This run uses the ASAP7 PDK with modified .lib files. The gates' delay, capacitance and power values were changed, so the results differ from those of the original ASAP7. The other PDK files (.lef, .gds, wire RC) are unchanged.

`config.mk`:
```
export PLATFORM = asap7
export DESIGN_NAME = laser_power_monitor
export DESIGN_NICKNAME = d
export VERILOG_FILES = /design/src/rtl/laser_safety_pkg.sv /design/src/rtl/power_window_avg.sv /design/src/rtl/laser_power_monitor.sv
export SDC_FILE = /design/constraint.sdc
export NUM_CORES = 1
export LEC_CHECK = 0
export ABC_AREA = 1
export BUFFER_PORTS_ARGS = -buffer_cell BUFx2_ASAP7_75t_R
export CAP_MARGIN = 20
export CORE_ASPECT_RATIO = 0.9
export CORE_MARGIN = 1.5
export CORE_UTILIZATION = 55
export CORNER = TC
export CTS_BUF_LIST = BUFx2_ASAP7_75t_R BUFx4_ASAP7_75t_R BUFx8_ASAP7_75t_R
export CTS_CLUSTER_DIAMETER = 30
export DETAILED_ROUTE_END_ITERATION = 8
export PLACE_DENSITY = 0.82
export SETUP_SLACK_MARGIN = 30.0
export SYNTH_ARGS = -nofsm -noshare
export SYNTH_HDL_FRONTEND = slang
export SYNTH_SLANG_ARGS = --single-unit
export TC_NLDM_LIB_FILES = /design/modified/asap7sc7p5t_AO_RVT_TT_nldm_211120.lib /design/modified/asap7sc7p5t_INVBUF_RVT_TT_nldm_220122.lib /design/modified/asap7sc7p5t_OA_RVT_TT_nldm_211120.lib /design/modified/asap7sc7p5t_SIMPLE_RVT_TT_nldm_211120.lib /design/modified/asap7sc7p5t_SEQ_RVT_TT_nldm_220123.lib
```
`constraint.sdc`:
```
# times in ps, capacitances in fF
create_clock -name clk -period 550 [get_ports clk]
set_input_delay 82.5 -clock clk [delete_from_list [all_inputs] [get_ports clk]]
set_output_delay 82.5 -clock clk [all_outputs]
set_load 2 [all_outputs]
```
`src/rtl/laser_safety_pkg.sv`:
```
// laser_safety_pkg
// Shared definitions for the laser power monitoring path: the FSM state
// encoding, the default sample width and averaging window, and the bit
// positions used inside the packed fault vector.
package laser_safety_pkg;

    localparam int DATA_W_DEFAULT   = 16;
    localparam int AVG_LOG2_DEFAULT = 3;

    // Monitor FSM states; the encoding is fixed so the state can be read
    // back by software debug tools.
    typedef enum logic [1:0] {
        IDLE  = 2'd0,
        FILL  = 2'd1,
        RUN   = 2'd2,
        FAULT = 2'd3
    } mon_state_t;

    // Bit positions inside the internal fault vector.
    localparam int FAULT_OVER_BIT  = 0;
    localparam int FAULT_UNDER_BIT = 1;
    localparam int FAULT_BITS      = 2;

endpackage

```
`src/rtl/power_window_avg.sv`:
```
// power_window_avg
// Moving average over the last 2^AVG_LOG2 accepted samples. A circular
// buffer holds the window and a running sum is updated by adding the new
// sample and subtracting the one it overwrites.
// Ports:
//   clk, rst      system clock, synchronous active-high reset
//   clear         synchronous clear of window, pointer, sum and avg_valid
//   push          accept sample_value into the window this cycle
//   sample_value  sample to accept
//   last_slot     the next push fills the final slot of the window
//   avg_value     window sum >> AVG_LOG2 (truncating), registered
//   avg_valid     window has been completely filled since the last clear
module power_window_avg #(
    parameter int DATA_W   = 16,
    parameter int AVG_LOG2 = 3
) (
    input  logic              clk,
    input  logic              rst,
    input  logic              clear,
    input  logic              push,
    input  logic [DATA_W-1:0] sample_value,
    output logic              last_slot,
    output logic [DATA_W-1:0] avg_value,
    output logic              avg_valid
);

    localparam int DEPTH = 1 << AVG_LOG2;
    localparam int SUM_W = DATA_W + AVG_LOG2;

    logic [DATA_W-1:0]   window [DEPTH];
    logic [AVG_LOG2-1:0] wr_ptr;
    logic [SUM_W-1:0]    sum;

    // The buffer is zeroed on clear, so while the window fills the
    // subtracted "oldest" entry is zero and the sum simply accumulates.
    // The sum holds at most DEPTH full-scale samples, so SUM_W never overflows.
    always_ff @(posedge clk) begin
        if (rst || clear) begin
            for (int i = 0; i < DEPTH; i++) begin
                window[i] <= '0;
            end
            wr_ptr    <= '0;
            sum       <= '0;
            avg_valid <= 1'b0;
        end else if (push) begin
            window[wr_ptr] <= sample_value;
            wr_ptr         <= wr_ptr + 1'b1;
            sum            <= sum + SUM_W'(sample_value) - SUM_W'(window[wr_ptr]);
            if (last_slot) begin
                avg_valid <= 1'b1;
            end
        end
    end

    assign last_slot = (wr_ptr == {AVG_LOG2{1'b1}});
    assign avg_value = sum[SUM_W-1:AVG_LOG2];

endmodule

```
`src/rtl/laser_power_monitor.sv`:
```
// laser_power_monitor
// Watches the ADC sample stream of a pulsed laser: tracks peak power and an
// 8-sample moving average, debounces over/under-power violations, latches
// faults and drops laser_enable, which gates the laser driver.
// Ports:
//   clk, rst                  system clock, synchronous active-high reset
//   sample_valid/sample_value one-cycle strobe with the ADC sample
//   monitor_en                level enable for the monitor FSM
//   thr_high/thr_low          over-/under-power limits (strict compares)
//   clear_peak, clear_fault   single-cycle software pulses
//   peak_value                maximum sample since the last clear_peak
//   avg_value, avg_valid      moving average and window-full indication
//   fault_over, fault_under   latched faults
//   laser_enable              high in FILL and RUN only
module laser_power_monitor
    import laser_safety_pkg::*;
#(
    parameter int DATA_W     = DATA_W_DEFAULT,
    parameter int AVG_LOG2   = AVG_LOG2_DEFAULT,
    parameter int TRIP_COUNT = 3
) (
    input  logic              clk,
    input  logic              rst,
    input  logic              sample_valid,
    input  logic [DATA_W-1:0] sample_value,
    input  logic              monitor_en,
    input  logic [DATA_W-1:0] thr_high,
    input  logic [DATA_W-1:0] thr_low,
    input  logic              clear_peak,
    input  logic              clear_fault,
    output logic [DATA_W-1:0] peak_value,
    output logic [DATA_W-1:0] avg_value,
    output logic              avg_valid,
    output logic              fault_over,
    output logic              fault_under,
    output logic              laser_enable
);

    // Debounce counters only need to reach TRIP_COUNT, which is at most 15.
    localparam int CNT_W = 4;

    mon_state_t            state, state_next;
    logic [CNT_W-1:0]      over_cnt, under_cnt, over_cnt_next, under_cnt_next;
    logic [FAULT_BITS-1:0] fault, fault_next;
    logic                  laser_enable_next;
    logic                  over_hit, under_hit, trip_over, trip_under;
    logic                  last_slot;

    assign over_hit   = sample_value > thr_high;
    assign under_hit  = sample_value < thr_low;
    assign trip_over  = over_hit  && (over_cnt  == CNT_W'(TRIP_COUNT - 1));
    assign trip_under = under_hit && (under_cnt == CNT_W'(TRIP_COUNT - 1));

    // The window is held cleared for as long as the FSM sits in IDLE, so
    // every FILL starts from an empty window; samples are accepted in every
    // other state, including FAULT.
    power_window_avg #(
        .DATA_W   (DATA_W),
        .AVG_LOG2 (AVG_LOG2)
    ) u_window (
        .clk          (clk),
        .rst          (rst),
        .clear        (state == IDLE),
        .push         (sample_valid && (state != IDLE)),
        .sample_value (sample_value),
        .last_slot    (last_slot),
        .avg_value    (avg_value),
        .avg_valid    (avg_valid)
    );

    // State, debounce counters, fault latches and laser_enable are all
    // registered from their next-cycle values so that a trip drops the
    // laser on the same edge that latches the fault.
    always_ff @(posedge clk) begin
        if (rst) begin
            state        <= IDLE;
            over_cnt     <= '0;
            under_cnt    <= '0;
            fault        <= '0;
            laser_enable <= 1'b0;
        end else begin
            state        <= state_next;
            over_cnt     <= over_cnt_next;
            under_cnt    <= under_cnt_next;
            fault        <= fault_next;
            laser_enable <= laser_enable_next;
        end
    end

    // Next-state logic. Dropping monitor_en aborts FILL/RUN but is ignored
    // in FAULT so a latched fault can only be released by clear_fault, and
    // only when the sample arriving in the same cycle is not itself bad.
    always_comb begin
        state_next = state;
        case (state)
            IDLE: begin
                if (monitor_en) state_next = FILL;
            end
            FILL: begin
                if (!monitor_en)                    state_next = IDLE;
                else if (sample_valid && last_slot) state_next = RUN;
            end
            RUN: begin
                if (!monitor_en)                                       state_next = IDLE;
                else if (sample_valid && (trip_over || trip_under))    state_next = FAULT;
            end
            FAULT: begin
                if (clear_fault && !(sample_valid && (over_hit || under_hit)))
                    state_next = IDLE;
            end
            default: state_next = IDLE;
        endcase
    end

    // Output / datapath decode: debounce counting happens only on samples
    // checked in RUN; leaving FAULT or sitting in IDLE wipes counters and
    // flags. Both flags can set on the same sample.
    always_comb begin
        over_cnt_next     = over_cnt;
        under_cnt_next    = under_cnt;
        fault_next        = fault;
        laser_enable_next = (state_next == FILL) || (state_next == RUN);
        case (state)
            IDLE: begin
                over_cnt_next  = '0;
                under_cnt_next = '0;
                fault_next     = '0;
            end
            RUN: begin
                if (monitor_en && sample_valid) begin
                    over_cnt_next  = over_hit  ? over_cnt  + 1'b1 : '0;
                    under_cnt_next = under_hit ? under_cnt + 1'b1 : '0;
                    if (trip_over)  fault_next[FAULT_OVER_BIT]  = 1'b1;
                    if (trip_under) fault_next[FAULT_UNDER_BIT] = 1'b1;
                end
            end
            FAULT: begin
                if (state_next == IDLE) begin
                    over_cnt_next  = '0;
                    under_cnt_next = '0;
                    fault_next     = '0;
                end
            end
            default: begin
            end
        endcase
    end

    // Peak tracker runs regardless of FSM state. A clear coincident with a
    // sample restarts tracking from that sample rather than from zero.
    always_ff @(posedge clk) begin
        if (rst) begin
            peak_value <= '0;
        end else if (clear_peak) begin
            peak_value <= sample_valid ? sample_value : '0;
        end else if (sample_valid && (sample_value > peak_value)) begin
            peak_value <= sample_value;
        end
    end

    assign fault_over  = fault[FAULT_OVER_BIT];
    assign fault_under = fault[FAULT_UNDER_BIT];

endmodule

```
`asap7_excerpts/config.mk`:
```
# From asap7/config.mk (excerpt)
# A value set with ?= is a default, which the design's own settings replace.
export DONT_USE_CELLS          = *x1p*_ASAP7* *xp*_ASAP7*
export DONT_USE_CELLS          += SDF* ICG*
export PLACE_DENSITY ?= 0.60
export MIN_ROUTING_LAYER       ?= M2
export MIN_CLK_ROUTING_LAYER   ?= M4
export MAX_ROUTING_LAYER       ?= M7
```
`asap7_excerpts/tech.lef`:
```
# From asap7/lef/asap7_tech_1x_201209.lef (excerpt)
LAYER M1
  TYPE ROUTING ;
  DIRECTION VERTICAL ;
  PITCH 0.036 ;
  WIDTH 0.018 ;
END M1
LAYER M2
  TYPE ROUTING ;
  DIRECTION HORIZONTAL ;
  WIDTH 0.018 ;
  PITCH 0.045 0.036 ;
END M2
LAYER M3
  TYPE ROUTING ;
  DIRECTION VERTICAL ;
  PITCH 0.036 ;
  WIDTH 0.018 ;
END M3
LAYER M4
  TYPE ROUTING ;
  DIRECTION HORIZONTAL ;
  PITCH 0.048 ;
  WIDTH 0.024 ;
END M4
LAYER M5
  TYPE ROUTING ;
  DIRECTION VERTICAL ;
  PITCH 0.048 ;
  WIDTH 0.024 ;
END M5
LAYER M6
  TYPE ROUTING ;
  DIRECTION HORIZONTAL ;
  PITCH 0.064 ;
  WIDTH 0.032 ;
END M6
LAYER M7
  TYPE ROUTING ;
  DIRECTION VERTICAL ;
  PITCH 0.064 ;
  WIDTH 0.032 ;
  TYPE ROUTING ;
  DIRECTION VERTICAL ;
END M7
# From asap7/lef/asap7sc7p5t_28_R_1x_220121a.lef (excerpt)
SITE asap7sc7p5t
  CLASS CORE ;
  SIZE 0.054 BY 0.270 ;
END asap7sc7p5t
```
`asap7_excerpts/setRC.tcl`:
```
# From asap7/setRC.tcl (excerpt)
# Resistance in kohm and capacitance in fF, per um of wire. Final timing uses extracted values instead.
set_layer_rc -layer M2 -resistance 4.62311E-02 -capacitance 1.84542E-01
set_layer_rc -layer M3 -resistance 3.63251E-02 -capacitance 1.53955E-01
set_layer_rc -layer M4 -resistance 2.03083E-02 -capacitance 1.89434E-01
set_layer_rc -layer M5 -resistance 1.93005E-02 -capacitance 1.71593E-01
set_layer_rc -layer M6 -resistance 1.18619E-02 -capacitance 1.76146E-01
set_layer_rc -layer M7 -resistance 1.25311E-02 -capacitance 1.47030E-01
set_wire_rc -signal -resistance 3.23151E-02 -capacitance 1.73323E-01
set_wire_rc -clock -resistance 5.13971E-02 -capacitance 1.44549E-01
```
`asap7_excerpts/modified/cells.lib`:
```
/* modified .lib: these are not the original PDK's values */
/* Excerpt of the modified library that the flow read. It holds, for a selection of cell families,
   the type with the most instances after synthesis of run 1. It also covers part of the worst setup
   path after synthesis of run 1. Delay tables are given for some arcs of that path, cut to the rows
   and columns near its slews and loads. Where several tables fit an arc's edges, the slowest sets
   its delay; tables that set no delay on this path are left out. The other tables are samples, cut
   to their first index points. Units and nominal conditions, the same in each file, are given once.
   Other cells, attributes and tables are omitted. */
/* /design/modified/asap7sc7p5t_AO_RVT_TT_nldm_211120.lib (modified) */
library (asap7sc7p5t_AO_RVT_TT_nldm_211120) {
  delay_model : table_lookup;
  capacitive_load_unit (1,ff);
  leakage_power_unit : "1pW";
  time_unit : "1ps";
  voltage_unit : "1V";
  nom_voltage : 0.7;
  lu_table_template (delay_template_7x7_x1) {
    variable_1 : input_net_transition;
    variable_2 : total_output_net_capacitance;
  }
  power_lut_template (power_template_7x7_x1) {
    variable_1 : input_transition_time;
    variable_2 : total_output_net_capacitance;
  }
  cell (AO21x1_ASAP7_75t_R) {
    area : 0.08748;
    leakage_power () {
      value : 171.08;
    }
    pin (Y) {
      direction : output;
      function : "(A1 * A2) + (B)";
      timing () {
        related_pin : "A2";
        timing_sense : positive_unate;
        timing_type : combinational;
        cell_rise (delay_template_7x7_x1) {
          index_1 ("40, 80");
          index_2 ("0.72, 1.44");
          values ( \
            "17.9162, 20.3083", \
            "21.8593, 24.286" \
          );
        }
      }
      internal_power () {
        related_pin : "B";
        when : "(!A1 * !A2)";
        rise_power (power_template_7x7_x1) {
          index_1 ("5, 10, 20");
          index_2 ("0.72, 1.44, 2.88");
          values ( \
            "0.151608, 0.157689, 0.162667", \
            "0.145368, 0.151106, 0.156267", \
            "0.139254, 0.14409, 0.150603" \
          );
        }
      }
    }
    pin (A1) {
      direction : input;
      capacitance : 0.567145;
    }
    pin (A2) {
      direction : input;
      capacitance : 0.58142;
    }
    pin (B) {
      direction : input;
      capacitance : 0.582152;
    }
  }
}
/* /design/modified/asap7sc7p5t_INVBUF_RVT_TT_nldm_220122.lib (modified) */
library (asap7sc7p5t_INVBUF_RVT_TT_nldm_211120) {
  lu_table_template (delay_template_7x7_x1) {
    variable_1 : input_net_transition;
    variable_2 : total_output_net_capacitance;
  }
  power_lut_template (power_template_7x7_x1) {
    variable_1 : input_transition_time;
    variable_2 : total_output_net_capacitance;
  }
  cell (BUFx2_ASAP7_75t_R) {
    area : 0.0729;
    leakage_power () {
      value : 94.1339;
    }
    pin (Y) {
      direction : output;
      function : "A";
      timing () {
        related_pin : "A";
        timing_sense : positive_unate;
        timing_type : combinational;
        cell_fall (delay_template_7x7_x1) {
          index_1 ("20, 40, 80");
          index_2 ("5.76, 11.52");
          values ( \
            "20.4899, 26.7496", \
            "24.7716, 30.991", \
            "30.7845, 37.071" \
          );
        }
      }
    }
    pin (A) {
      direction : input;
      capacitance : 0.528936;
    }
  }
  cell (INVx1_ASAP7_75t_R) {
    area : 0.04374;
    leakage_power () {
      value : 43.485;
    }
    pin (Y) {
      direction : output;
      function : "!A";
      timing () {
        related_pin : "A";
        timing_sense : negative_unate;
        timing_type : combinational;
        cell_rise (delay_template_7x7_x1) {
          index_1 ("10, 20");
          index_2 ("0.72, 1.44, 2.88");
          values ( \
            "7.48145, 9.98967, 14.8891", \
            "9.97015, 13.131, 18.2016" \
          );
        }
      }
      internal_power () {
        related_pin : "A";
        rise_power (power_template_7x7_x1) {
          index_1 ("5, 10");
          index_2 ("0.72, 1.44, 2.88");
          values ( \
            "0.186011, 0.190878, 0.194166", \
            "0.177843, 0.182434, 0.18384" \
          );
        }
      }
    }
    pin (A) {
      direction : input;
      capacitance : 0.595131;
    }
  }
}
/* /design/modified/asap7sc7p5t_OA_RVT_TT_nldm_211120.lib (modified) */
library (asap7sc7p5t_OA_RVT_TT_nldm_211120) {
  lu_table_template (delay_template_7x7_x1) {
    variable_1 : input_net_transition;
    variable_2 : total_output_net_capacitance;
  }
  cell (OA21x2_ASAP7_75t_R) {
    area : 0.10206;
    pin (Y) {
      direction : output;
      function : "(A1 * B) + (A2 * B)";
      timing () {
        related_pin : "A2";
        timing_sense : positive_unate;
        timing_type : combinational;
        cell_rise (delay_template_7x7_x1) {
          index_1 ("5, 10, 20");
          index_2 ("1.44, 2.88");
          values ( \
            "11.6786, 13.7719", \
            "12.5166, 14.6106", \
            "14.2965, 16.4097" \
          );
        }
      }
    }
    pin (A1) {
      direction : input;
      capacitance : 0.532497;
    }
    pin (A2) {
      direction : input;
      capacitance : 0.561495;
    }
    pin (B) {
      direction : input;
      capacitance : 0.549748;
    }
  }
  cell (OAI21x1_ASAP7_75t_R) {
    area : 0.11664;
    leakage_power () {
      value : 176.507;
    }
    pin (Y) {
      direction : output;
      function : "(!A1 * !A2) + (!B)";
    }
    pin (A1) {
      direction : input;
      capacitance : 1.0679;
    }
    pin (A2) {
      direction : input;
      capacitance : 0.914397;
    }
    pin (B) {
      direction : input;
      capacitance : 1.20066;
    }
  }
}
/* /design/modified/asap7sc7p5t_SIMPLE_RVT_TT_nldm_211120.lib (modified) */
library (asap7sc7p5t_SIMPLE_RVT_TT_nldm_211120) {
  lu_table_template (delay_template_7x7_x1) {
    variable_1 : input_net_transition;
    variable_2 : total_output_net_capacitance;
  }
  cell (AND2x2_ASAP7_75t_R) {
    area : 0.08748;
    leakage_power () {
      value : 95.863;
    }
    pin (Y) {
      direction : output;
      function : "(A * B)";
    }
    pin (A) {
      direction : input;
      capacitance : 0.391494;
    }
    pin (B) {
      direction : input;
      capacitance : 0.426321;
    }
  }
  cell (AND3x1_ASAP7_75t_R) {
    area : 0.08748;
    pin (Y) {
      direction : output;
      function : "(A * B * C)";
      timing () {
        related_pin : "A";
        timing_sense : positive_unate;
        timing_type : combinational;
        cell_rise (delay_template_7x7_x1) {
          index_1 ("10, 20, 40");
          index_2 ("0.72, 1.44, 2.88");
          values ( \
            "17.1673, 20.0012, 24.733", \
            "19.2882, 22.0407, 26.8191", \
            "22.8941, 25.7293, 30.5682" \
          );
        }
      }
    }
    pin (A) {
      direction : input;
      capacitance : 0.477702;
    }
    pin (B) {
      direction : input;
      capacitance : 0.447942;
    }
    pin (C) {
      direction : input;
      capacitance : 0.447355;
    }
  }
  cell (FAx1_ASAP7_75t_R) {
    area : 0.20412;
    leakage_power () {
      value : 146.41;
    }
    pin (CON) {
      direction : output;
      function : "(!A * !B) + (!A * !CI) + (!B * !CI)";
      timing () {
        related_pin : "CI";
        timing_sense : negative_unate;
        timing_type : combinational;
        when : "(!A * B)";
        cell_rise (delay_template_7x7_x1) {
          index_1 ("5, 10, 20, 40");
          index_2 ("1.44, 2.88");
          values ( \
            "19.7306, 28.9817", \
            "20.9609, 30.2196", \
            "23.4761, 32.7221", \
            "28.823, 38.0734" \
          );
        }
      }
    }
    pin (SN) {
      direction : output;
      function : "(A * B * !CI) + (A * !B * CI) + (!A * B * CI) + (!A * !B * !CI)";
    }
    pin (A) {
      direction : input;
      capacitance : 1.88177;
    }
    pin (B) {
      direction : input;
      capacitance : 2.05661;
    }
    pin (CI) {
      direction : input;
      capacitance : 1.53929;
    }
  }
  cell (NAND2x1_ASAP7_75t_R) {
    area : 0.08748;
    leakage_power () {
      value : 117.694;
    }
    pin (Y) {
      direction : output;
      function : "(!A) + (!B)";
      timing () {
        related_pin : "A";
        timing_sense : negative_unate;
        timing_type : combinational;
        cell_rise (delay_template_7x7_x1) {
          index_1 ("5, 10");
          index_2 ("0.72, 1.44");
          values ( \
            "10.0658, 12.9411", \
            "11.7297, 14.6994" \
          );
        }
      }
    }
    pin (A) {
      direction : input;
      capacitance : 0.881263;
    }
    pin (B) {
      direction : input;
      capacitance : 0.881395;
    }
  }
  cell (NOR2x1_ASAP7_75t_R) {
    area : 0.08748;
    leakage_power () {
      value : 59.0852;
    }
    pin (Y) {
      direction : output;
      function : "(!A * !B)";
      timing () {
        related_pin : "B";
        timing_sense : negative_unate;
        timing_type : combinational;
        cell_fall (delay_template_7x7_x1) {
          index_1 ("5, 10");
          index_2 ("0.72, 1.44, 2.88");
          values ( \
            "6.69371, 8.94051, 13.2353", \
            "8.1548, 10.3875, 14.8003" \
          );
        }
      }
    }
    pin (A) {
      direction : input;
      capacitance : 0.961306;
    }
    pin (B) {
      direction : input;
      capacitance : 0.976493;
    }
  }
  cell (OR3x1_ASAP7_75t_R) {
    area : 0.08748;
    leakage_power () {
      value : 133.362;
    }
    pin (Y) {
      direction : output;
      function : "(A) + (B) + (C)";
      timing () {
        related_pin : "A";
        timing_sense : positive_unate;
        timing_type : combinational;
        cell_rise (delay_template_7x7_x1) {
          index_1 ("5, 10, 20");
          index_2 ("0.72, 1.44");
          values ( \
            "7.31759, 9.00075", \
            "8.23922, 9.9192", \
            "9.82047, 11.5045" \
          );
        }
      }
    }
    pin (A) {
      direction : input;
      capacitance : 0.473207;
    }
    pin (B) {
      direction : input;
      capacitance : 0.44245;
    }
    pin (C) {
      direction : input;
      capacitance : 0.442678;
    }
  }
  cell (XOR2x2_ASAP7_75t_R) {
    area : 0.16038;
    leakage_power () {
      value : 306.298;
    }
    pin (Y) {
      direction : output;
      function : "(A * !B) + (!A * B)";
      timing () {
        related_pin : "A";
        timing_sense : positive_unate;
        timing_type : combinational;
        when : "!B";
        cell_rise (delay_template_7x7_x1) {
          index_1 ("5, 10");
          index_2 ("1.44, 2.88, 5.76");
          values ( \
            "17.022, 19.9089, 24.8565", \
            "17.9134, 20.7983, 25.7458" \
          );
        }
      }
    }
    pin (A) {
      direction : input;
      capacitance : 0.994504;
    }
    pin (B) {
      direction : input;
      capacitance : 1.04979;
    }
  }
}
/* /design/modified/asap7sc7p5t_SEQ_RVT_TT_nldm_220123.lib (modified) */
library (asap7sc7p5t_SEQ_RVT_TT_nldm_220123) {
  lu_table_template (delay_template_7x7) {
    variable_1 : input_net_transition;
    variable_2 : total_output_net_capacitance;
  }
  power_lut_template (passive_power_template_7x1) {
    variable_1 : input_transition_time;
  }
  cell (DFFHQNx1_ASAP7_75t_R) {
    area : 0.2916;
    leakage_power () {
      value : 181.492;
    }
    pin (QN) {
      direction : output;
      function : "IQN";
      timing () {
        related_pin : "CLK";
        timing_sense : non_unate;
        timing_type : rising_edge;
        cell_rise (delay_template_7x7) {
          index_1 ("5, 10");
          index_2 ("1.44, 2.88, 5.76");
          values ( \
            "31.0551, 35.8169, 43.8015", \
            "32.0938, 36.8567, 44.8402" \
          );
        }
      }
    }
    pin (CLK) {
      direction : input;
      capacitance : 0.474736;
      internal_power () {
        when : "(!D * !QN)";
        fall_power (passive_power_template_7x1) {
          index_1 ("5, 10");
          values ( \
            "0.654174, 0.650262" \
          );
        }
      }
    }
    pin (D) {
      direction : input;
      capacitance : 0.558822;
    }
    ff (IQN,IQNN) {
      clocked_on : "CLK";
      next_state : "!D";
    }
  }
}
```
Results with the modified .lib:
=== Cells and area after synthesis of run 1, for the excerpt's cell types ===
{| class="wikitable"
|+ Instances and area
! cell !! count !! area of all instances (µm²)
|-
| INVx1 || 238 || 10.410
|-
| DFFHQNx1 || 183 || 53.363
|-
| AO21x1 || 163 || 14.259
|-
| AND2x2 || 73 || 6.386
|-
| BUFx2 || 71 || 5.176
|-
| OAI21x1 || 70 || 8.165
|-
| NOR2x1 || 59 || 5.161
|-
| OA21x2 || 35 || 3.572
|-
| XOR2x2 || 34 || 5.453
|-
| NAND2x1 || 26 || 2.274
|-
| OR3x1 || 20 || 1.750
|-
| FAx1 || 17 || 3.470
|-
| AND3x1 || 16 || 1.400
|-
| types not in the excerpt (26) || 309 || 37.733
|-
| all cells || 1314 || 158.572
|}

=== Slew, load and delay along the worst setup path after synthesis of run 1 ===
OpenSTA, ideal clock, no wires.

* Path type: register to register
* Launch clock arrival: 0.0 ps

{| class="wikitable"
|+ Arcs
! cell !! pins !! edges !! input transition (ps) !! output load (fF) !! arc delay (ps) !! arrival at the output (ps)
|-
| DFFHQNx1 || CLK to QN || rise to rise || 0.0 || 3.33 || 36.0 || 36.0
|-
| INVx1 || A to Y || rise to fall || 24.5 || 2.75 || 16.6 || 52.6
|-
| BUFx2 || A to Y || fall to fall || 20.0 || 5.82 || 20.6 || 73.2
|-
| AO21x1 || B to Y || fall to fall || 15.3 || 0.58 || 16.2 || 89.4
|-
| AO21x1 || B to Y || fall to fall || 6.4 || 0.43 || 14.1 || 103.6
|-
| AND2x2 || B to Y || fall to fall || 5.7 || 0.40 || 12.6 || 116.2
|-
| AO32x1 || B2 to Y || fall to fall || 5.0 || 1.54 || 23.1 || 139.2
|-
| FAx1 || CI to SN || fall to fall || 12.2 || 2.06 || 52.0 || 191.2
|-
| FAx1 || B to CON || fall to rise || 39.3 || 1.72 || 31.9 || 223.1
|-
| INVx1 || A to Y || rise to fall || 42.9 || 1.54 || 16.1 || 239.2
|-
| FAx1 || CI to CON || fall to rise || 17.7 || 1.63 || 24.1 || 263.3
|-
| AO21x1 || A2 to Y || rise to rise || 41.1 || 0.98 || 18.9 || 282.2
|-
| AOI21x1 || A2 to Y || rise to fall || 9.9 || 1.50 || 8.0 || 290.3
|-
| INVx1 || A to Y || fall to rise || 10.7 || 0.98 || 8.6 || 298.8
|-
| AOI21x1 || A2 to Y || rise to fall || 10.4 || 2.12 || 9.4 || 308.2
|-
| INVx1 || A to Y || fall to rise || 13.3 || 1.46 || 11.1 || 319.3
|-
| AND3x1 || A to Y || rise to rise || 14.1 || 0.99 || 19.1 || 338.4
|-
| OA21x2 || A2 to Y || rise to rise || 11.2 || 0.98 || 12.1 || 350.5
|-
| NOR2x1 || B to Y || rise to fall || 5.9 || 0.98 || 7.8 || 358.2
|-
| AOI21x1 || A2 to Y || fall to rise || 15.0 || 0.56 || 8.6 || 366.9
|}

* Arrival time: 366.9 ps
* Data required time: 538.5 ps
* Setup slack: 171.6 ps

Results with the modified .lib:
==> reports/qor.yml, run 1 <==
fin_crit_ps: 435
nets: 1405
drt-vias-per-instance: 7.82
clk_pin_slew_worst_paths_ps: 12
synth_compound_area_share_pct: 33.3
required_ps: 591
synthSimpleGateAreaFrac_pct: 12.9
finalPower_uw: 1100
path_max_fanout: 33
synth_top_area_share_pct: 33.7
cts-buffers-inserted: 17
grt_max_degree: 60
dpl_cell_area_um2: 161
fill_cells: 1350
cts_resized: 0
avgSynthCellArea_um2: 0.121
cts_root_buf: "BUFx4"
postRouteWirelength_mm: 3.44
ys_seq_area_share_pct: 33.7
wl_per_cell_um: 2.35
synth_area_leaders: "DFFHQNx1 (34%), AO21x1 (9.0%), INVx1 (6.6%)"
synth_top_area_cell: "DFFHQNx1"
port_buffers: 89
drcViolationCount: 0
die_area_um2: 399
ys_types: 39
grt_pass1_wl_mm: 5.35
start_kind: "register"
syn_nets: 1385
fin_crit_sh_pct: 79.1
synth_ff_type: "DFFHQNx1"
firstDrtPassIters: 4
maxSlewHeadroom_pct: 38.4
drv_slew: 0
clock_sinks: 183
synth_async_sr_flop_share_pct: 0
dieHeight_um: 19.1
synth-xor-area-share_pct: 5.08
max_stage_delay_ps: 55
layout_commonest_cell: "INVx1"
synth_area_um2: 159
yosys_warnings: 1
clk_latency_ps: 50
worstPathCellList: "BUFx3 -> INVx1 -> BUFx3 -> AO21x1 -> AO21x1 -> AND2x2 -> AO32x1 -> FAx1 -> FAx1 -> INVx1 -> FAx1 -> AO21x1 -> AOI21x1 -> INVx1 -> AOI21x1 -> INVx1 -> AND3x1 -> OA21x2 -> NOR2x1 -> AOI21x1"
clock_skew_ps: 4.83
critPathArrivalTime_ps: 476
rsz0062_at_grt: "no"
drive_gt1_share_pct: 25.5
htreeDepth: 4
cts_tree: "done"
crit_slowest_cell: "FAx1"
ctsLongestPathBuffers: 2
hold_class: "register to register"
leakage_uw: 0.141
cpLargestDelayFamily: "compound AO/OA/AOI/OAI gates"
track_usage_pct: 10.3
hold_violations: 0
cap_viol_max_count: 0
synth_comb_area_leader: "compound AO/OA/AOI/OAI gates"
setup_viol: 0
crit_top_cell: "INVx1"
io_pins: 90
grt_overflow: 0
place_hpwl_mm: 2.58
end_kind: "register"
status: "complete, no violations"
worst-path-buf-inv: 6
irDropWorstVdd_v: 0.00220
path_class: "register to register"
synthAdderAreaFrac_pct: 2.77
rows: 59
syn2layout_area_growth_pct: 4.76
finalCoreUtilization_pct: 58.3
post-cts-setup-buffer-count: 0
p_per_area_nw_per_um2: 6620
fp.dieW_um: 20.9
dr.first_iter.drc_count: 302
postLayoutCellArea_um2: 166
fmax_mhz: 2300
setup_tns_ps: 0
initial_core_util_pct: 55.7
synth-seq-cells: 183
worstMarginPinSlew_ps: 197
coreArea_um2: 285
holdBufCountCts: 0
place.gp.congestion: 0.599
syn_inst: 1314
via_count: 11500
ant_nets: 0
num_antenna_cells: 0
grt_pass1_vias: 10300
whs_ps: 29.5
mostFrequentLayoutCells: "INVx1 (237), DFFHQNx1 (183), AO21x1 (163)"
==> state kept, by name, summed over array words and instances, names as in the netlist, named ones only <==
signal,flops
u_window.wr_ptr,3
u_window.window,128
over_cnt,4
laser_enable,1
state,2
under_cnt,4
peak_value,16
fault,2
u_window.sum,19
u_window.avg_valid,1
==> where the power goes <==
| group | internal, uW | switching, uW |
|---|---|---|
| logic | 146 | 123 |
| clock network | 210 | 152 |
| registers | 462 | 6.10 |
| total | 818 | 282 |
==> layer usage <==
| metal | routed length (um) | up-vias | GRT usage (%) |
|---|---|---|---|
| M3 | 1610 | 847 | 19.9 |
| M7 | 0 | - | 0 |
| M2 | 1270 | 6141 | 25.5 |
| M5 | 86 | 2 | 2.12 |
| M1 | - | 4358 | - |
| M6 | 1 | 0 | 0 |
| M4 | 478 | 106 | 2.92 |
==> final timing paths <==
check | startpoint | end | slack, ps | depth (start not counted)
hold / removal | u_window.window[2][7]$_SDFFCE_PN0P_ | u_window.window[2][7]$_SDFFCE_PN0P_ | 30 | 1
hold reg to reg | u_window.window[2][7]$_SDFFCE_PN0P_ | u_window.window[2][7]$_SDFFCE_PN0P_ | 30 | 1
setup reg to reg | register | u_window.sum[15]$_SDFFE_PP0P_ | 115 | 20
setup / recovery | register | u_window.sum[15]$_SDFFE_PP0P_ | 115 | 20
==> Yosys cell counts (16+ instances only) <==
library cell,n
OAI21x1,70
BUFx2,71
NOR2x1,59
FAx1,17
OR3x1,20
AND2x2,73
OA21x2,35
AOI21x1,52
NAND2x1,26
AO21x1,163
XOR2x2,34
AND3x1,16
AO32x1,47
INVx1,238
DFFHQNx1,183
OAI22x1,26
AO22x1,71
==> per-stage QoR <==
stage	setup WS [ps]	std cells
6_report	115	1465
5_1_grt	99.1	1465
4_1_cts	120	1465
3_5_place_dp	117	1433
3_3_place_gp	124	1433
2_1_floorplan	172	1314
==> logic make-up (layout without fill, tap and decap cells) <==
| logic type | Yosys count | in the layout |
|---|---|---|
| adders and majority gates | 24 | 24 |
| and+or+nand+nor | 226 | 226 |
| xor gates and xnor gates | 50 | 50 |
| buffers and inverters | 352 | 385 |
| AOI/OAI and AO/OA | 479 | 479 |
| DFF | 183 | 183 |
==> cell type report <==
class / count / area [um^2] / area share [%]
Clock inverter: 13 / 1.87 / 1.12
Timing Repair Buffer: 95 / 7.01 / 4.22
Inverter: 258 / 11.7 / 7.05
Multi-Input combinational cell: 779 / 85.7 / 51.6
Clock buffer: 19 / 3.05 / 1.83
Tap cell: 118 / 3.44 / 2.07
Sequential cell: 183 / 53.4 / 32.1
No activity file was read; power rests on OpenSTA's default activity.
==> run 2: changes to the inputs <==
ABC_AREA = 0   (was 1)
clock period = 410 ps   (was 550 ps; I/O delays follow)
Results with the modified .lib:
==> run 2 against run 1 <==
  * Register-to-register slack got worse by 110 ps
  * Worst hold slack gained 2.4 ps
  * Critical path type unchanged
  * Sequential power up 33%
  * Sequential share of layout area is 1.5 points lower
  * Non-clock buffer count grew 67
  * Combinational power increased by 31%
  * Worst setup slack got worse by 110 ps
  * Count of clock-buffer cells in the layout is 1 lower
  * Maximum frequency grew 7.0%
==> reports/qor.yml, run 2 <==
fill_cells: 1370  # +1.5%
synth_area_um2: 161  # +1.6%
yosys_warnings: 1  # unchanged
grt_overflow: 0  # unchanged
p_comb_share_pct: 23.6  # -0.9 points
layout_commonest_cell: "INVx1"
wl_per_cell_um: 2.43  # +3.8%
place_hpwl_mm: 2.52  # -2.4%
worstPathCellList: "BUFx6f -> NAND2x2 -> OA211x2 -> OR3x1 -> NAND2x2 -> FAx1 -> FAx1 -> INVx1 -> FAx1 -> AO21x1 -> AO221x1 -> OA211x2 -> OR4x1 -> OA211x2 -> MAJx2 -> OAI21x1 -> OA21x2 -> XNOR2x1 -> OA21x2"
grt_pass1_vias: 10700  # +4.1%
grt_max_degree: 93  # +55%
synth_top_area_share_pct: 33.1  # -0.52 points
drv_slew: 0  # unchanged
clock_sinks: 183  # unchanged
routed.top_layer: "M5"
start_kind: "register"
wl_m4_um: 605  # +27%
ys_seq_area_share_pct: 33.1  # -0.52 points
cts_tree: "done"
fp.dieW_um: 21.0  # +0.67%
grt_pass1_wl_mm: 5.72  # +6.9%
num_antenna_cells: 0  # unchanged
syn_nets: 1432  # +3.4%
synth_async_sr_flop_share_pct: 0  # unchanged
switching_share_pct: 24.1  # -1.5 points
path_class: "register to register"
worst-path-buf-inv: 2  # -4
place.gp.congestion: 0.589  # -1.7%
pwr-share-seq_pct: 41.4  # -1.2 points
holdBufCountCts: 0  # unchanged
crit_slowest_cell: "FAx1"
required_ps: 453  # -138 ps
drt-vias-per-instance: 7.97  # +2.0%
via_count: 12300  # +7.6%
top_regs: "u_window.window (128), u_window.sum (19), peak_value (16)"
dpl_cell_area_um2: 164  # +1.7%
max_stage_delay_ps: 48  # -7 ps
ant_nets: 0  # unchanged
clk_latency_ps: 52  # +2 ps
synth_commonest_cells: "INVx1 (227), DFFHQNx1 (183), OR3x1 (144), AO21x1 (122), BUFx2 (110)"
p_int_uw: 1140  # +40%
wl_m3_mm: 1.72  # +7.4%
initial_core_util_pct: 56.2  # +0.54 points
place_inst: 1473  # +2.8%
drcViolationCount: 0  # unchanged
synth_ff_type: "DFFHQNx1"
htreeDepth: 4  # unchanged
synth_top_area_cell: "DFFHQNx1"
synth_area_leaders: "DFFHQNx1 (33%), OR3x1 (7.8%), OA211x2 (7.5%)"
maxSlewHeadroom_pct: 23.4  # -15 points
synth-seq-cells: 183  # unchanged
path_max_fanout: 6  # -82%
clkPwrFrac_pct: 35.0  # +2.1 points
hold_violations: 0  # unchanged
ctsLongestPathBuffers: 2  # unchanged
top_register: "u_window.window"
dr.first_iter.drc_count: 357  # +18%
cpLargestDelayFamily: "compound AO/OA/AOI/OAI gates"
fmax_mhz: 2460  # +7.0%
postRouteWirelength_mm: 3.76  # +9.5%
irDropWorstVdd_v: 0.00322  # +46%
hold_class: "input port to register"
mostFrequentLayoutCells: "INVx1 (226), DFFHQNx1 (181), OR3x1 (144)"
cap_viol_max_count: 0  # unchanged
clk_pin_slew_worst_paths_ps: 16  # +3 ps
worstMarginPinSlew_ps: 245  # +47.9 ps
status: "complete, no violations"
critPathArrivalTime_ps: 449  # -26 ps
drive_gt1_share_pct: 33.7  # +8.2 points
setup_viol: 0  # unchanged
die_area_um2: 405  # +1.3%
firstDrtPassIters: 4  # unchanged
avgSynthCellArea_um2: 0.118  # -1.9%
nets: 1485  # +5.7%
syn_inst: 1361  # +3.6%
fin_crit_ps: 407  # -28.3 ps
fin_crit_sh_pct: 99.2  # +20 points
largest_register_ffs: 128  # unchanged
io_pins: 90  # unchanged
cts-buffers-inserted: 17  # unchanged
ys_types: 42  # +7.7%
dieHeight_um: 19.2  # +0.66%
rsz0062_at_grt: "yes"
end_kind: "register"
leakage_uw: 0.164  # +17%
p_per_area_nw_per_um2: 8650  # +31%
postLayoutCellArea_um2: 174  # +4.8%
port_buffers: 89  # unchanged
coreArea_um2: 286  # +0.60%
p_sw_uw: 363  # +29%
synth_most_common_cell: "INVx1"
rows: 59  # unchanged
syn2layout_area_growth_pct: 8.13
wl_m2_mm: 1.32  # +4.0%
track_usage_pct: 11.1  # +0.78 points
cts_root_buf: "BUFx4"
clock_skew_ps: 5.38  # +0.545 ps
fin_cells: 1545  # +5.5%
## run 2: cell count changes after synthesis, moves of 37 or more
cell     delta
OR3x1     +124
OA211x2   +101
AO22x1     -66
NAND2x1    +55
OAI21x1    -50
NOR2x1     -45
AO21x1     -41
BUFx2      +39
AND3x1     +37
## run 2: stage by stage
step | setup slack, ps | hold WS, ps | power, uW | util, % | TNS [ps]
floorplan | 3.76 | 33.0 | 924 | - | 0
global placement | 4.47 | 34.6 | 954 | 57.2 | 0
detailed placement | -1.10 | 34.4 | 956 | 57.2 | -1.40
CTS | 1.57 | 31.2 | 1500 | 60.6 | 0
global route | -10.1 | 29.7 | 1530 | 60.8 | -24.2
finish | 3.15 | 31.9 | 1510 | 60.8 | 0
## run 2: path summary, 6_finish.rpt
check / from / endpoint / slack, ps / depth (start not counted)
setup / recovery: register / u_window.sum[15]$_SDFFE_PP0P_ / 3 / 19
hold / removal: sample_value[2] / u_window.window[6][2]$_SDFFCE_PN0P_ / 32 / 3
setup reg to reg: register / u_window.sum[15]$_SDFFE_PP0P_ / 3 / 19
hold reg to reg: u_window.window[6][0]$_SDFFCE_PN0P_ / u_window.window[6][0]$_SDFFCE_PN0P_ / 35 / 2
## run 2: cell families after synthesis
logic type	after synthesis	synth area share [%]
flops	183	33.1
xor+xnor	61	6.14
buf+inv	364	12.9
fa+ha+maj	34	3.54
compound gates	356	24.2
simple gates	363	20.1
## run 2: final cells by class
type	instances	area [um^2]	share of cell area, %
multi-input combinational	814	87.2	50.1
sequential	183	53.4	30.7
timing repair buffer	162	13.9	8.00
inverter	236	10.5	6.02
tap	118	3.44	1.98
clock buffer	18	3.08	1.77
clock inverter	14	2.64	1.52
## run 2: power groups by stage
| stage | Clock (uW) | Sequential [uW] | Combinational [uW] |
|---|---|---|---|
| 2_1_floorplan | 0 | 640 | 284 |
| 3_3_place_gp | 0 | 642 | 312 |
| 3_5_place_dp | 0 | 642 | 315 |
| 4_1_cts | 527 | 625 | 344 |
| 5_1_grt | 541 | 624 | 366 |
| 6_report | 527 | 624 | 355 |
## run 2: what timing repair did
item | in CTS | in global routing
resized for setup | 13 | 4
gates cloned | 5 | 0
endpoints found under the setup margin | 9 | 10
pin swaps | 17 | 14
setup buffers | 31 | 4
hold endpoints to repair | 0 | 0
## run 2: worst register-to-register path: cells and delay by family (launching register included)
family	cells	stage delay (ps)
xor+xnor	1	15
simple gates	4	57
fa+ha+maj	4	115
flops	1	38
compound gates	8	141
buf+inv	2	32
## run 2: routing by layer
layer	GRT usage, %	vias up
M5	2.72	0
M7	0	-
M2	27.0	6452
M6	0	0
M3	21.1	1151
M1	-	4601
M4	3.61	117
==> run 3: changes to the inputs <==
HOLD_SLACK_MARGIN = 3.0   (was unset)
PLACE_DENSITY = 0.76   (was 0.82)
Results with the modified .lib:
==> run 3 against run 2 <==
  * Clock skew is 0.63 ps higher
  * Count of clock-buffer cells in the layout is 1 higher
  * Via count is 2.6% lower
  * Global-route usage is 0.28 points lower
  * Combinational power is 2% lower
  * Maximum frequency hardly changed
  * Cell count is 0.45% lower
  * Worst hold slack worse by 3.9 ps
  * Critical path depth stayed put
  * Highest routed layer unchanged
==> reports/qor.yml, run 3 (same netlist as run 2, synthesis figures left out) <==
r2r_slack_ps: 4  # about the same
grt_max_degree: 67  # -28%
crit_top_cell: "OA211x2"
path_class: "register to register"
cts-buffers-inserted: 17  # unchanged
dr.first_iter.drc_count: 318  # -11%
grt_pass1_wl_mm: 5.57  # -2.7%
end_kind: "register"
cts_root_buf: "BUFx4"
firstDrtPassIters: 4  # unchanged
worstPathCellList: "BUFx6f -> BUFx12f -> NAND2x1 -> OA211x2 -> OR3x1 -> AND2x2 -> FAx1 -> INVx1 -> FAx1 -> AO21x1 -> AO221x1 -> OA211x2 -> OR4x1 -> OA211x2 -> MAJx2 -> OAI21x1 -> OA21x2 -> XNOR2x1 -> OA21x2"
required_ps: 452  # about the same
syn2layout_area_growth_pct: 8.19  # about the same
clk_pin_slew_worst_paths_ps: 17  # +2 ps
num_antenna_cells: 0  # unchanged
rsz0062_at_grt: "yes"
setup_slack_ps: 3.50  # +0.358 ps
setup_viol: 0  # unchanged
holdBufCountCts: 0  # unchanged
fin_cells: 1538  # -0.45%
drv_slew: 0  # unchanged
clock_sinks: 183  # unchanged
rows: 59  # unchanged
fp.dieW_um: 21.0  # unchanged
clock_skew_ps: 6.01  # +0.634 ps
ctsLongestPathBuffers: 2  # unchanged
place_inst: 1473  # unchanged
die_area_um2: 405  # unchanged
worstMarginPinSlew_ps: 135  # -110 ps
irDropWorstVdd_v: 0.00374  # +16%
leakage_uw: 0.165  # +0.47%
io_pins: 90  # unchanged
postRouteWirelength_mm: 3.71  # -1.5%
start_kind: "register"
drive_gt1_share_pct: 33.7  # -0.045 points
cts_tree: "done"
grt_overflow: 0  # unchanged
top_register: "u_window.window"
fill_cells: 1453  # +6.1%
mostFrequentLayoutCells: "INVx1 (226), DFFHQNx1 (182), OR3x1 (144)"
fmax_mhz: 2460  # about the same
grt_pass1_vias: 10500  # -2.3%
place_hpwl_mm: 2.57  # +1.9%
crit_slowest_cell: "FAx1"
path_max_fanout: 13  # +7
port_buffers: 89  # unchanged
track_usage_pct: 10.8  # -0.28 points
fin_crit_ps: 406  # -0.358 ps
place.gp.congestion: 0.581  # -1.3%
wl_per_cell_um: 2.41  # -1.0%
cap_viol_max_count: 0  # unchanged
drcViolationCount: 0  # unchanged
hold_class: "input port to register"
dieHeight_um: 19.2  # unchanged
max_stage_delay_ps: 51  # +3 ps
seq_area_um2: 53.4  # about the same
critPathArrivalTime_ps: 449  # about the same
place_ws_ps: -1.70  # -0.594 ps
worst-path-buf-inv: 3  # +1
status: "complete, no violations"
htreeDepth: 4  # unchanged
largest_register_ffs: 128  # unchanged
maxSlewHeadroom_pct: 57.8  # +34 points
p_per_area_nw_per_um2: 8620  # -0.30%
nets: 1478  # -0.47%
multi_input_area_um2: 87.7  # +0.60%
drt-vias-per-instance: 7.80  # -2.2%
via_count: 12000  # -2.6%
coreArea_um2: 286  # unchanged
cpLargestDelayFamily: "compound AO/OA/AOI/OAI gates"
hold_violations: 0  # unchanged
initial_core_util_pct: 56.2  # unchanged
ant_nets: 0  # unchanged
top_regs: "u_window.window (128), u_window.sum (19), peak_value (16)"
layout_commonest_cell: "INVx1"
fin_crit_sh_pct: 99.1  # about the same
clk_latency_ps: 52  # about the same
## run 3: cell count changes in the layout (fill, tap and decap cells not counted), sizes merged
| cell | delta |
|---|---|
| INV | -1 |
| BUF | -6 |
## run 3: worst register-to-register path, stage by stage (launching register included)
cell      delay, ps
DFFHQNx2         39
BUFx6f           13
BUFx12f          12
NAND2x1          12
OA211x2          21
OR3x1            15
AND2x2           17
FAx1             52
INVx1            21
FAx1             21
AO21x1           21
AO221x1          21
OA211x2          22
OR4x1            17
OA211x2          21
MAJx2            23
OAI21x1          11
OA21x2           14
XNOR2x1          15
OA21x2           12
## run 3: final cells by class
class,instances,area share [%]
clock buffer,19,1.81
timing repair buffer,155,7.80
tap,118,1.97
multi-input combinational,814,50.3
inverter,236,6.02
clock inverter,13,1.44
sequential,183,30.6
## run 3: layer usage
layer	GRT usage [%]	vias up	routed length, um
M1	-	4590	-
M7	0	-	0
M2	26.8	6424	1400
M4	3.69	99	517
M6	0	0	0
M5	2.09	0	79
M3	20.5	883	1710
## run 3: path summary, 6_finish.rpt
path,start,end,cells after the start
setup / recovery,register,u_window.sum[15]$_SDFFE_PP0P_,19
hold / removal,rst,under_cnt[2]$_SDFFE_PP0P_,2
setup reg to reg,register,u_window.sum[15]$_SDFFE_PP0P_,19
hold reg to reg,u_window.window[6][6]$_SDFFCE_PN0P_,u_window.window[6][6]$_SDFFCE_PN0P_,2
## run 3: power breakdown
group          switching [uW]  internal (uW)
Sequential               7.80            616
Clock                     227            304
Combinational             126            222
Total                     361           1140
## run 3: stage by stage
step | setup TNS (ps) | total power [uW] | hold WS [ps] | area [um^2] | util [%]
5_1_grt | -17.7 | 1530 | 25.9 | 174 | 60.8
2_1_floorplan | 0 | 924 | 33.0 | 162 | -
4_1_cts | 0 | 1490 | 28.2 | 171 | 59.9
3_3_place_gp | 0 | 955 | 34.6 | 164 | 57.3
3_5_place_dp | -3.23 | 957 | 34.5 | 164 | 57.3
6_report | 0 | 1500 | 28.0 | 174 | 60.8
## run 3: what timing repair did
item	in CTS	in global routing
gates resized for setup	3	25
endpoints found under the setup margin	11	10
cloned	1	2
setup buffers	18	12
pin swaps	11	19
